**src/rtl/program_sequencer_pkg.sv**
```systemverilog
// Shared defaults and the next-PC select encoding for the program sequencer.
package program_sequencer_pkg;

  localparam int PC_W_DEF     = 11;
  localparam int DEPTH_DEF    = 8;
  localparam int RESET_PC_DEF = 0;

  typedef enum logic [2:0] {
    SEL_HOLD,
    SEL_RET,
    SEL_BSR,
    SEL_JMP,
    SEL_INC
  } next_sel_e;

endpackage

```
**src/rtl/program_sequencer_return_stack.sv**
```systemverilog
// DEPTH x W return-address LIFO; full/empty guards make illegal push/pop no-ops.
module return_stack
  import program_sequencer_pkg::*;
#(
  parameter int W     = PC_W_DEF,
  parameter int DEPTH = DEPTH_DEF,
  localparam int CW   = $clog2(DEPTH + 1),
  localparam int IW   = $clog2(DEPTH)
) (
  input  logic          clk,
  input  logic          reset,
  input  logic          push,
  input  logic          pop,
  input  logic [W-1:0]  din,
  output logic [W-1:0]  dout,
  output logic [CW-1:0] count,
  output logic          full,
  output logic          empty
);

  logic [W-1:0]  r_mem [DEPTH];
  logic [CW-1:0] r_count;
  logic [CW-1:0] w_top;
  logic          w_do_push;
  logic          w_do_pop;

  assign full      = (r_count == CW'(DEPTH));
  assign empty     = (r_count == '0);
  assign count     = r_count;
  assign w_do_push = push && !full;
  assign w_do_pop  = pop && !push && !empty;

  // Top entry sits one below the count; dout is meaningless while empty.
  assign w_top = r_count - CW'(1);
  assign dout  = r_mem[w_top[IW-1:0]];

  always_ff @(posedge clk) begin
    if (reset) begin
      r_count <= '0;
    end else if (w_do_push) begin
      r_count <= r_count + CW'(1);
    end else if (w_do_pop) begin
      r_count <= r_count - CW'(1);
    end
  end

  // Contents need no reset: an empty stack is never read.
  always_ff @(posedge clk) begin
    if (!reset && w_do_push) begin
      r_mem[r_count[IW-1:0]] <= din;
    end
  end

endmodule

```
**src/rtl/program_sequencer.sv**
```systemverilog
// Program counter with subroutine return stack; picks the next address by priority each clock.
module program_sequencer
  import program_sequencer_pkg::*;
#(
  parameter int              PC_W     = PC_W_DEF,
  parameter int              DEPTH    = DEPTH_DEF,
  parameter logic [PC_W-1:0] RESET_PC = PC_W'(RESET_PC_DEF),
  localparam int             SP_W     = $clog2(DEPTH + 1)
) (
  input  logic            clk,
  input  logic            reset,
  input  logic            hold,
  input  logic            pre_load,
  input  logic            is_bsr,
  input  logic            is_ret,
  input  logic [PC_W-1:0] s,
  output logic [PC_W-1:0] pc,
  output logic [SP_W-1:0] sp,
  output logic            stack_full,
  output logic            stack_empty,
  output logic            ovf,
  output logic            udf
);

  logic [PC_W-1:0] r_pc;
  logic            r_ovf;
  logic            r_udf;
  next_sel_e       w_sel;
  logic [PC_W-1:0] w_pc_inc;
  logic [PC_W-1:0] w_top;
  logic            w_full;
  logic            w_empty;
  logic            w_push;
  logic            w_pop;

  always_comb begin
    w_sel = SEL_INC;
    if (hold) begin
      w_sel = SEL_HOLD;
    end else if (is_ret) begin
      w_sel = SEL_RET;
    end else if (is_bsr) begin
      w_sel = SEL_BSR;
    end else if (pre_load) begin
      w_sel = SEL_JMP;
    end
  end

  // Wraps modulo 2^PC_W; the pushed return address wraps the same way.
  assign w_pc_inc = r_pc + PC_W'(1);
  assign w_push   = (w_sel == SEL_BSR);
  assign w_pop    = (w_sel == SEL_RET);

  return_stack #(
    .W     (PC_W),
    .DEPTH (DEPTH)
  ) u_stack (
    .clk   (clk),
    .reset (reset),
    .push  (w_push),
    .pop   (w_pop),
    .din   (w_pc_inc),
    .dout  (w_top),
    .count (sp),
    .full  (w_full),
    .empty (w_empty)
  );

  always_ff @(posedge clk) begin
    if (reset) begin
      r_pc  <= RESET_PC;
      r_ovf <= 1'b0;
      r_udf <= 1'b0;
    end else begin
      case (w_sel)
        SEL_HOLD: r_pc <= r_pc;
        SEL_RET: begin
          if (w_empty) begin
            r_pc  <= w_pc_inc;
            r_udf <= 1'b1;
          end else begin
            r_pc <= w_top;
          end
        end
        SEL_BSR: begin
          r_pc <= s;
          if (w_full) begin
            r_ovf <= 1'b1;
          end
        end
        SEL_JMP: r_pc <= s;
        default: r_pc <= w_pc_inc;
      endcase
    end
  end

  assign pc          = r_pc;
  assign stack_full  = w_full;
  assign stack_empty = w_empty;
  assign ovf         = r_ovf;
  assign udf         = r_udf;

endmodule

```
**config.mk**
```make
export PLATFORM = ihp-sg13g2
export DESIGN_NAME = program_sequencer
export DESIGN_NICKNAME = d
export VERILOG_FILES = /design/src/rtl/program_sequencer_pkg.sv /design/src/rtl/program_sequencer_return_stack.sv /design/src/rtl/program_sequencer.sv
export SDC_FILE = /design/constraint.sdc
export NUM_CORES = 1
export LEC_CHECK = 0
export ABC_AREA = 1
export BUFFER_PORTS_ARGS = -buffer_cell sg13g2_buf_2
export CORE_AREA = 18 18 154 157
export CTS_CLUSTER_SIZE = 7
export DETAILED_ROUTE_END_ITERATION = 7
export DIE_AREA = 0 0 172 175
export GPL_ROUTABILITY_DRIVEN = 0
export PLACE_DENSITY = 0.75
export SYNTH_ARGS = -nofsm -noshare
export SYNTH_HDL_FRONTEND = slang
export SYNTH_HIERARCHICAL = 1
export SYNTH_SLANG_ARGS = --single-unit
```
**constraint.sdc**
```tcl
create_clock -name clk -period 1.5 [get_ports clk]
set_clock_uncertainty 0.05 [all_clocks]
set_input_delay 0.3 -clock clk [delete_from_list [all_inputs] [get_ports clk]]
set_output_delay 0.3 -clock clk [all_outputs]
set_load 0.05 [all_outputs]
```
## Word level (Yosys, flattened, before mapping)

Memory sizes are Yosys's and may differ from the RTL's.
Cells that the tools add are included.

| storage, ports and cells | value |
|---|---|
| input bits | 17 |
| logic and storage cells | 36 |
| output and inout bits | 19 |
| memories | 1 |
| register bits | 17 |
| bits in writable memories | 88 |

Memory list:

| memory | words | width | rd ports | clocked after memory_dff | write ports | line | source |
|---|---|---|---|---|---|---|---|
| u_stack.r_mem | 8 | 11 | 1 | 0 | 1 | program_sequencer_return_stack.sv:21 | `logic [W-1:0] r_mem [DEPTH];` |

| operators by class | value |
|---|---|
| reduce and logical (&&, ||, !) cells | 14 |
| add/sub/neg operators | 3 |
| equal/unequal tests | 4 |
| mux-type cells | 10 |

Operators by type and width:

| cell | count |
|---|---|
| $pmux W11 S3 | 1 |
| $mux W3 | 4 |
| $add A11 B1 Y11 const B | 1 |
| $mux W11 | 1 |
| $mux W4 | 2 |
| $eq A3 B2 Y1 const B | 2 |
| $add A4 B1 Y4 const B | 1 |
| $eq A4 B4 Y1 const B | 1 |
| $logic_and A1 B1 Y1 | 4 |
| $logic_not A1 Y1 | 4 |
| $logic_not A4 Y1 | 1 |
| $reduce_and A2 Y1 | 2 |
| $sub A4 B1 Y4 const B | 1 |
| $eq A3 B1 Y1 const B | 1 |
| $logic_not A3 Y1 | 1 |
| $mux W1 | 2 |
| $reduce_bool A2 Y1 | 1 |
| $reduce_or A2 Y1 | 1 |

## Longest topological paths before layout

Gate-level depths: netlist (run 1).

| depth | value |
|---|---|
| depth after elaboration | 10 |
| depth in mapped cells | 12 |
| gate-level depth less buffers | 11 |

## Hierarchy

The synthesis (run 1) kept the hierarchy.

By module, submodules not included:

| module | seq. area each (µm²) | area an instance (µm²) | cells each | instances |
|---|---|---|---|---|
| return_stack | 4507.0 | 8254.7 | 527 | 1 |
| program_sequencer | 636.9 | 1687.4 | 125 | 1 |

## Worst setup path after synthesis (run 1)

OpenSTA, ideal clock, no wires.

| timing path | value |
|---|---|
| path kind | flip-flop to flip-flop |
| from | register u_stack.r_count[1] (netlist: u_stack/count[1]) |
| to | register r_pc[0] (netlist: pc[0]) |
| cell stages (with the launch flop) | 12 |
| period minus slack after synthesis | 1879 ps |
| slack | -379 ps |
| path buffers | 3 |
| arrival time | 1690 ps |
| library setup time | 139 ps |
| data required time | 1311 ps |
| cell sequence | dfrbpq_1 buf_8 nor2_2 buf_8 nand2_1 nor2_1 nand3b_1 nand2_2 inv_1 buf_4 a21oi_1 a221oi_1 |

| on the way | value |
|---|---|
| elaborated cells between the ends (all ways) | 5 |
| classes of those cells | 1 x add/sub; 2 x mux; 1 x reduce/logical; 1 x memory |

RTL lines:

| item | line | source |
|---|---|---|
| from (decl) | program_sequencer_return_stack.sv:22 | `logic [CW-1:0] r_count;` |
| from (signal assigned) | program_sequencer_return_stack.sv:41 | `r_count <= r_count + CW'(1);` |
| from (signal assigned) | program_sequencer_return_stack.sv:43 | `r_count <= r_count - CW'(1);` |
| $logic_not A4 Y1 | program_sequencer_return_stack.sv:28 | `assign empty = (r_count == '0);` |
| net stack_empty | program_sequencer.sv:20 | `output logic stack_empty,` |
| $mux W11 | program_sequencer.sv:78 | `if (w_empty) begin` |
| $pmux W11 S3 | program_sequencer.sv:75 | `case (w_sel)` |
| to (signal assigned) | program_sequencer.sv:76 | `SEL_HOLD: r_pc <= r_pc;` |
| to (signal assigned) | program_sequencer.sv:79 | `r_pc <= w_pc_inc;` |
| to (signal assigned) | program_sequencer.sv:82 | `r_pc <= w_top;` |
| to (decl) | program_sequencer.sv:25 | `logic [PC_W-1:0] r_pc;` |

The timed path passes the listed nets, and every way through them passes these cells.
A chain may end at the register's enable or synchronous reset.

## Final worst setup path (run 1)

| timing path | value |
|---|---|
| from | register u_stack.r_count[1] (netlist: u_stack/count[1]) |
| to | memory u_stack/r_mem[2][8] (netlist name) |

| on the way | value |
|---|---|
| longest elaborated chain between the ends | 6 |

RTL lines:

| item | line | source |
|---|---|---|
| $eq A4 B4 Y1 | program_sequencer_return_stack.sv:27 | `assign full = (r_count == CW'(DEPTH));` |
| $logic_not A1 Y1 | program_sequencer_return_stack.sv:30 | `assign w_do_push = push && !full;` |
| $logic_and A1 B1 Y1 | program_sequencer_return_stack.sv:30 |  |
| $logic_and A1 B1 Y1 | program_sequencer_return_stack.sv:49 | `if (!reset && w_do_push) begin` |
| $mux W1 | program_sequencer_return_stack.sv:49 |  |
| $mux W1 (implied by the code) | program_sequencer_return_stack.sv:50 | `r_mem[r_count[IW-1:0]] <= din;` |
| to (decl) | program_sequencer_return_stack.sv:21 |  |

Several ways; a longest one is shown, not always the timed one.

==> metrics.md, run 1 <==
| Metric | Value |
|---|---|
| Status | `finished with violations` |
| Violated checks | `fanout limit` |
| Tap cells | `0` |
| Metal4 wire length | `around 1.4 mm` |
| Die Height | `approximately 180 µm` |
| H-tree depth | `4` |
| ANT nets after route | `0` |
| Worst EP required | `1650 ps` |
| Worst-Skew Late Latency | `around 340 ps` |
| Setup-failing EPs final | `0` |
| Commonest non-fill, non-tap cell in the layout | `nand2_1` |
| DR WL Metal3 | `7.608 mm` |
| Clk slew on worst S/H paths | `approximately 40 ps` |
| PortBufs | `35` |
| Worst slew pin tran | `around 320 ps` |
| Area grow syn2layout | `20.82%` |
| Share of layout cells above drive strength 1 | `between 10% and 20%` |
| Worst Hold Slack | `175.5 ps` |
| P_leak | `455.6 nW` |
| Largest area contributor in the netlist | `dfrbpq_1` |
| Initial DRC count | `342` |
| Max_slew headroom | `between 80% and 90%` |
| Placement Rows | `36` |
| Metal2 Wirelength | `~11 mm` |
| Worst setup SP type | `register` |
| Peak supply drop | `roughly 17000 µV` |
| Setup TNS | `0 ps` |
| Worst r2r dst | `u_stack/r_mem[2][8]` |
| Arr. time, crit path | `1570 ps` |
| Dpl cell area | `11320 µm²` |
| HP Class | `primary input to register` |
| Power Dens Cells | `~550 nW/µm²` |
| Fin nets | `slightly below 900` |
| Critical path's most frequent cell | `buf_1` |
| Worst slack at placement | `-27.28 ps` |
| CTS Buf Count | `17` |
| Slew Viols, Final | `0` |
| Total power | `~0.0066 W` |
| CTS Hold Bufs | `0` |
| Final Hold Fails | `0` |
| Synth Instances | `between 600 and 700` |
| Top delay family on crit path | `simple AND/OR/NAND/NOR gates` |
| Initial Util | `a little over half` |
| Vias in the first global route | `between 4000 and 5000` |
| # IOs | `36` |
| Largest net degree at the start of global routing | `17` |
| DR vias/cell | `about 5.7` |
| RSZ-0062 raised after global routing | `true` |
| CTS tree | `done` |
| Placeable Area | `18420 µm²` |
| Gr usage total | `under 10%` |
| Per-cell routed wire length | `approximately 23 µm` |
| Die area | `30100 µm²` |
| Ys Warns | `4` |
| FF-to-FF path depth | `10` |
| Cell variety after synth | `29` |
| CP Max Fanout | `7` |
| Crit path capture type | `register` |
| Critical-path cell list | `nor2_2 > nand3_1 > buf_1 > nand3_1 > buf_1 > inv_2 > nand2_2 > buf_1 > nand2_1 > o21ai_1` |
| Drt total wl | `a little over 20 mm` |
| PnR worst setup slack | `77.06 ps` |
| Hold Crit Depth | `5` |
| First-pass GRT wire length | `between 30 and 40 mm` |
| Drt first pass iters | `4` |
| Grt total ovfl | `0` |
| Top-area cell type share of the netlist area | `around 52%` |
| Clock root cell | `buf_4` |
| Number of diodes | `0` |
| Hold_sp | `s[3]` |
| Fin crit share | `94.86%` |
| Synthesized cell area | `9943 µm²` |
| Residual DRC | `0` |
| Avg Inst Size Synth | `around 15 µm²` |
| Period minus WS final | `1423 ps` |
| Max-cap violation count | `0` |
| Buf+Inv Stages, Crit Path | `4` |
| Max Root-Sink Buffers | `2` |
| Top post-synthesis cells by area | `dfrbpq_1 (52%), nand2_1 (11%), o21ai_1 (6.2%), nand3_1 (3.8%), a21oi_1 (3.5%)` |
| Detailed Place HPWL | `around 16 mm` |
| Finished Cell Area | `approximately 12000 µm²` |
| Critical path's slowest cell | `dfrbpq_2` |
| Initial antenna violation count | `0` |
| Sequential share of the synthesized area | `between 50% and 60%` |
| Worst r2r src | `u_stack/count[1]` |
| Hold Path End | `pc[3]` |
| Max-fanout violation count | `1` |
| CTS sink count | `105` |
| Vias | `5004` |
| Dominant synthesized flop cell | `dfrbpq_1` |
| Most frequent cells in the layout | `nand2_1 (147), tiehi (105), dfrbpq_1 (100)` |
| FF-to-FF setup slack | `between 70 and 80 ps` |
| CP max stage delay | `approximately 200 ps` |
| Chip Width | `~170 µm` |
| Synthesis-stage register bit count | `approximately 110` |
| Setup Crit Path Kind | `register to register` |
| F_max | `0.7028 GHz` |
-- Yosys cell counts (all sizes together), types with 5 or more instances --
| library cell | instances |
|---|---|
| buf | 37 |
| o21ai | 68 |
| a22oi | 24 |
| nand2 | 160 |
| xnor2 | 5 |
| nand3 | 42 |
| nor4 | 11 |
| nor2 | 47 |
| a21oi | 38 |
| mux2 | 7 |
| dfrbpq | 105 |
| inv | 53 |
| nor2b | 37 |
| nor3 | 5 |
-- state kept, by name (all words and copies together) (netlist names) --
signal and count:
u_stack/r_mem 88, pc 11, u_stack/count 4, ovf 1, udf 1
-- layout make-up --
class                   count  area (µm²)
fillers                   950        6407
flip-flops and latches    105        5153
multi-input cells         455        4062
repair buffers            132        1243
tie cells                 105       762.0
clock buffers              25       450.0
inverters                  53       304.8
clock inverters             7       38.10
-- kinds of logic (layout without fill, tap and decap cells) --
kind of cell	count (synthesis)	in the layout	share of synthesized area [%]
AOI/OAI and AO/OA	132	132	12.58
xor gates and xnor gates	6	6	0.8760
buffers and inverters	90	217	7.884
DFF	105	105	51.74
muxes	7	7	1.277
other	2	105	0.1460
and+or+nand+nor	310	310	25.50
-- power by group --
group	internal, W	total, W	switching [W]
clock network	0.000880	0.00158	0.000699
registers	0.00411	0.00419	0.0000756
logic	0.000331	0.000859	0.000528
total	0.00533	0.00663	0.00130
-- through the flow --
step           utilization (%)  instances
6_report                 65.22        882
5_1_grt                  65.22        882
4_1_cts                  64.22        874
3_5_place_dp             61.44        842
3_3_place_gp             61.44        842
2_1_floorplan                -        755
-- routing by layer --
metal	vias to the layer above	track usage [%]	part of all wire (%)
Metal1	2563	-	-
Metal2	2260	25.76	55
Metal5	-	0	0
Metal3	181	12.69	38
Metal4	0	0.3241	7.1
-- what timing repair did --
| action | CTS | global route |
|---|---|---|
| gates resized for setup | 3 | 28 |
| pin swaps | 1 | 5 |
| setup buffers | 0 | 8 |
| setup endpoints to repair | 2 | 28 |
-- worst register-to-register path, stage delays in order, from the launching register on --
cell	delay, ps
dfrbpq_2	200
nor2_2	130
nand3_1	180
buf_1	110
nand3_1	60
buf_1	110
inv_2	70
nand2_2	70
buf_1	170
nand2_1	80
o21ai_1	60
-- worst max path at each step --
| stage | from | end | slack (ps) | cells after the start |
|---|---|---|---|---|
| after floorplan | u_stack/count[1] | pc[0] | -30 | 11 |
| after global placement | hold | u_stack/r_mem[6][3] | 10 | 10 |
| after detailed placement | hold | u_stack/r_mem[6][3] | -30 | 10 |
| after CTS | u_stack/count[0] | stack_full | 10 | 4 |
| after global routing | u_stack/count[1] | pc[7] | -70 | 10 |
| final | u_stack/count[1] | u_stack/r_mem[2][8] | 80 | 10 |
No activity file was read; power rests on OpenSTA's default activity.
==> run 2, diff against run 1 <==
==> constraint.sdc (replaced) <==
create_clock -name clk -period 1.57 [get_ports clk]
set_clock_uncertainty 0.05 [all_clocks]
set_input_delay 0.314 -clock clk [delete_from_list [all_inputs] [get_ports clk]]
set_output_delay 0.314 -clock clk [all_outputs]
set_load 0.05 [all_outputs]
==> metrics.md, run 2 (synthesized netlist as in run 1, its figures left out) <==
| Metric | Value |
|---|---|
| First-pass GRT wire length | `31.44 mm (-2.7%)` |
| Most frequent cells in the layout | `nand2_1 (147), tiehi (105), dfrbpq_1 (101)` |
| Initial Util | `53.98% (unchanged)` |
| Clock network fraction of total power | `24.1% (+0.3 points)` |
| FF-to-FF path depth | `9 (-1)` |
| Commonest non-fill, non-tap cell in the layout | `nand2_1` |
| Period minus WS final | `roughly 1500 ps` |
| Power Dens Cells | `532.4 nW/µm² (-3.5%)` |
| Core Util, Final | `64.00% (-1.2 points)` |
| Fin nets | `871 (-1.7%)` |
| CP Max Fanout | `7 (unchanged)` |
| DR vias/cell | `5.734 (+1.1%)` |
| Gr usage total | `9.031% (-0.34 points)` |
| P_int | `0.005041 W (-5.3%)` |
| Violated checks | `fanout limit` |
| CTS Buf Count | `17 (unchanged)` |
| Placement Rows | `36 (unchanged)` |
| Largest register FFs | `88 (unchanged)` |
| Worst slew pin tran | `319.6 ps (-0.6831 ps)` |
| Clk slew on worst S/H paths | `40 ps (about the same)` |
| P_leak | `469.1 nW (+3.0%)` |
| CTS sink count | `105 (unchanged)` |
| Vias in the first global route | `4848 (-0.62%)` |
| Hold Crit Depth | `4 (-1)` |
| Slew Viols, Final | `0 (unchanged)` |
| FF-to-FF setup slack | `110 ps (+30 ps)` |
| Detailed Place HPWL | `15.29 mm (-4.1%)` |
| Placed Cells | `824 (-2.1%)` |
| Initial DRC count | `311 (-9.1%)` |
| Tap cells | `0 (unchanged)` |
| Combinational share of power | `12.0% (-1.0 points)` |
| ANT nets after route | `0 (unchanged)` |
| Chip Width | `172 µm (unchanged)` |
| Worst setup SP type | `register` |
| Area grow syn2layout | `18.56%` |
| F_max | `between 0.6 and 0.7 GHz` |
| Per-cell routed wire length | `22.47 µm (-1.8%)` |
| Clock root cell | `buf_4` |
| PortBufs | `35 (unchanged)` |
| # IOs | `36 (unchanged)` |
| Max-cap violation count | `0 (unchanged)` |
| Die area | `30100 µm² (unchanged)` |
| Max_slew headroom | `87.25% (about the same)` |
| Crit path capture type | `output port` |
| Fin crit share | `95.38%` |
| Arr. time, crit path | `1130 ps (-440 ps)` |
| Seq pwr share | `63.8% (+0.6 points)` |
| Vias | `4971 (-0.66%)` |
| CTS Hold Bufs | `0 (unchanged)` |
| Initial antenna violation count | `0 (unchanged)` |
| HP Class | `primary input to register` |
| Drt total wl | `19.48 mm (-3.5%)` |
| Worst Hold Slack | `169.5 ps (-6.061 ps)` |
| Worst r2r dst | `pc[10]` |
| Number of diodes | `0 (unchanged)` |
| Dpl cell area | `11140 µm² (-1.6%)` |
| Sw Ratio | `19.67% (+0.020 points)` |
| Hold Path End | `u_stack/count[2]` |
| P_sw | `0.001235 W (-5.2%)` |
| Grt total ovfl | `0 (unchanged)` |
| Setup TNS | `0 ps (unchanged)` |
| Setup-failing EPs final | `0 (unchanged)` |
| Fill count | `964 (+1.5%)` |
| Max Root-Sink Buffers | `2 (unchanged)` |
| Setup Crit Path Kind | `register to output port` |
| Placeable Area | `18420 µm² (unchanged)` |
| Worst-Skew Late Latency | `340 ps (about the same)` |
| Share of layout cells above drive strength 1 | `12.69% (-1.8 points)` |
| Max-fanout violation count | `1 (unchanged)` |
| Die Height | `175 µm (unchanged)` |
| Status | `finished with violations` |
| RSZ-0062 raised after global routing | `true` |
| Peak supply drop | `9487 µV (-43%)` |
| Final std cells w/o fill | `867 (-1.7%)` |
| H-tree depth | `4 (unchanged)` |
| Drt first pass iters | `4 (unchanged)` |
| Largest net degree at the start of global routing | `17 (unchanged)` |
| Residual DRC | `0 (unchanged)` |
| Hold_sp | `reset` |
| Worst EP required | `1210 ps (-440 ps)` |
| Worst r2r src | `u_stack/count[0]` |
| CTS tree | `done` |
| Finished Cell Area | `11790 µm² (-1.9%)` |
| Final Hold Fails | `0 (unchanged)` |
run 2: cell types whose count changed in the layout (fill, tap and decap cells not counted), sizes merged:
cell and change:
buf -15
run 2: cell type report:
| class | count | area [µm²] | share of cell area (%) |
|---|---|---|---|
| repair buffers | 117 | 1040 | 8.819 |
| inverters | 53 | 303.0 | 2.570 |
| multi-input cells | 455 | 4044 | 34.31 |
| clock inverters | 7 | 38.10 | 0.3232 |
| tie cells | 105 | 762.0 | 6.464 |
| clock buffers | 25 | 450.0 | 3.817 |
| flip-flops and latches | 105 | 5151 | 43.70 |
run 2: how the worst max path moves through the flow:
stage                           from          end  slack (ps)  cells after the start
global route        u_stack/count[0]   stack_full         -30                      4
global placement    u_stack/count[0]       pc[10]          30                     10
CTS                 u_stack/count[0]  stack_empty           3                      4
floorplan           u_stack/count[1]        pc[0]          10                     11
detailed placement  u_stack/count[0]        pc[8]         -30                     10
finish              u_stack/count[1]   stack_full          70                      4
run 2: what timing repair did:
item | in CTS | in global routing
endpoints found under the hold margin | 0 | 0
setup buffers | 2 | 9
gates cloned | 0 | 0
pin swaps | 1 | 8
endpoints found under the setup margin | 5 | 43
gates resized for setup | 2 | 16
run 2: critical path, stage by stage (launching register included):
cell and delay [ps]:
dfrbpq_2 220, nor2_2 170, nand3_1 150, inv_1 110, buf_4 150
run 2: per-stage QoR:
stage | total power, W | worst slack [ps]
final | 0.006276 | 72.57
after global routing | 0.006505 | -32.56
after CTS | 0.006273 | 2.870
after detailed placement | 0.004766 | -25.18
after global placement | 0.004742 | 25.23
after floorplan | 0.004542 | 13.79
run 2: per-layer routing:
layer	vias to the layer above	routed length (µm)	global-route usage [%]
Metal1	2529	-	-
Metal2	2258	10970	24.32
Metal3	184	7521	12.72
Metal4	0	994	0.2357
Metal5	-	0	0
run 2: power groups by stage:
stage               Combinational, W  Sequential, W  Clock, W
floorplan                   0.000469        0.00407         0
global placement            0.000702        0.00404         0
detailed placement          0.000718        0.00405         0
CTS                         0.000724        0.00401   0.00154
global route                0.000835        0.00402   0.00165
finish                      0.000756        0.00401   0.00151
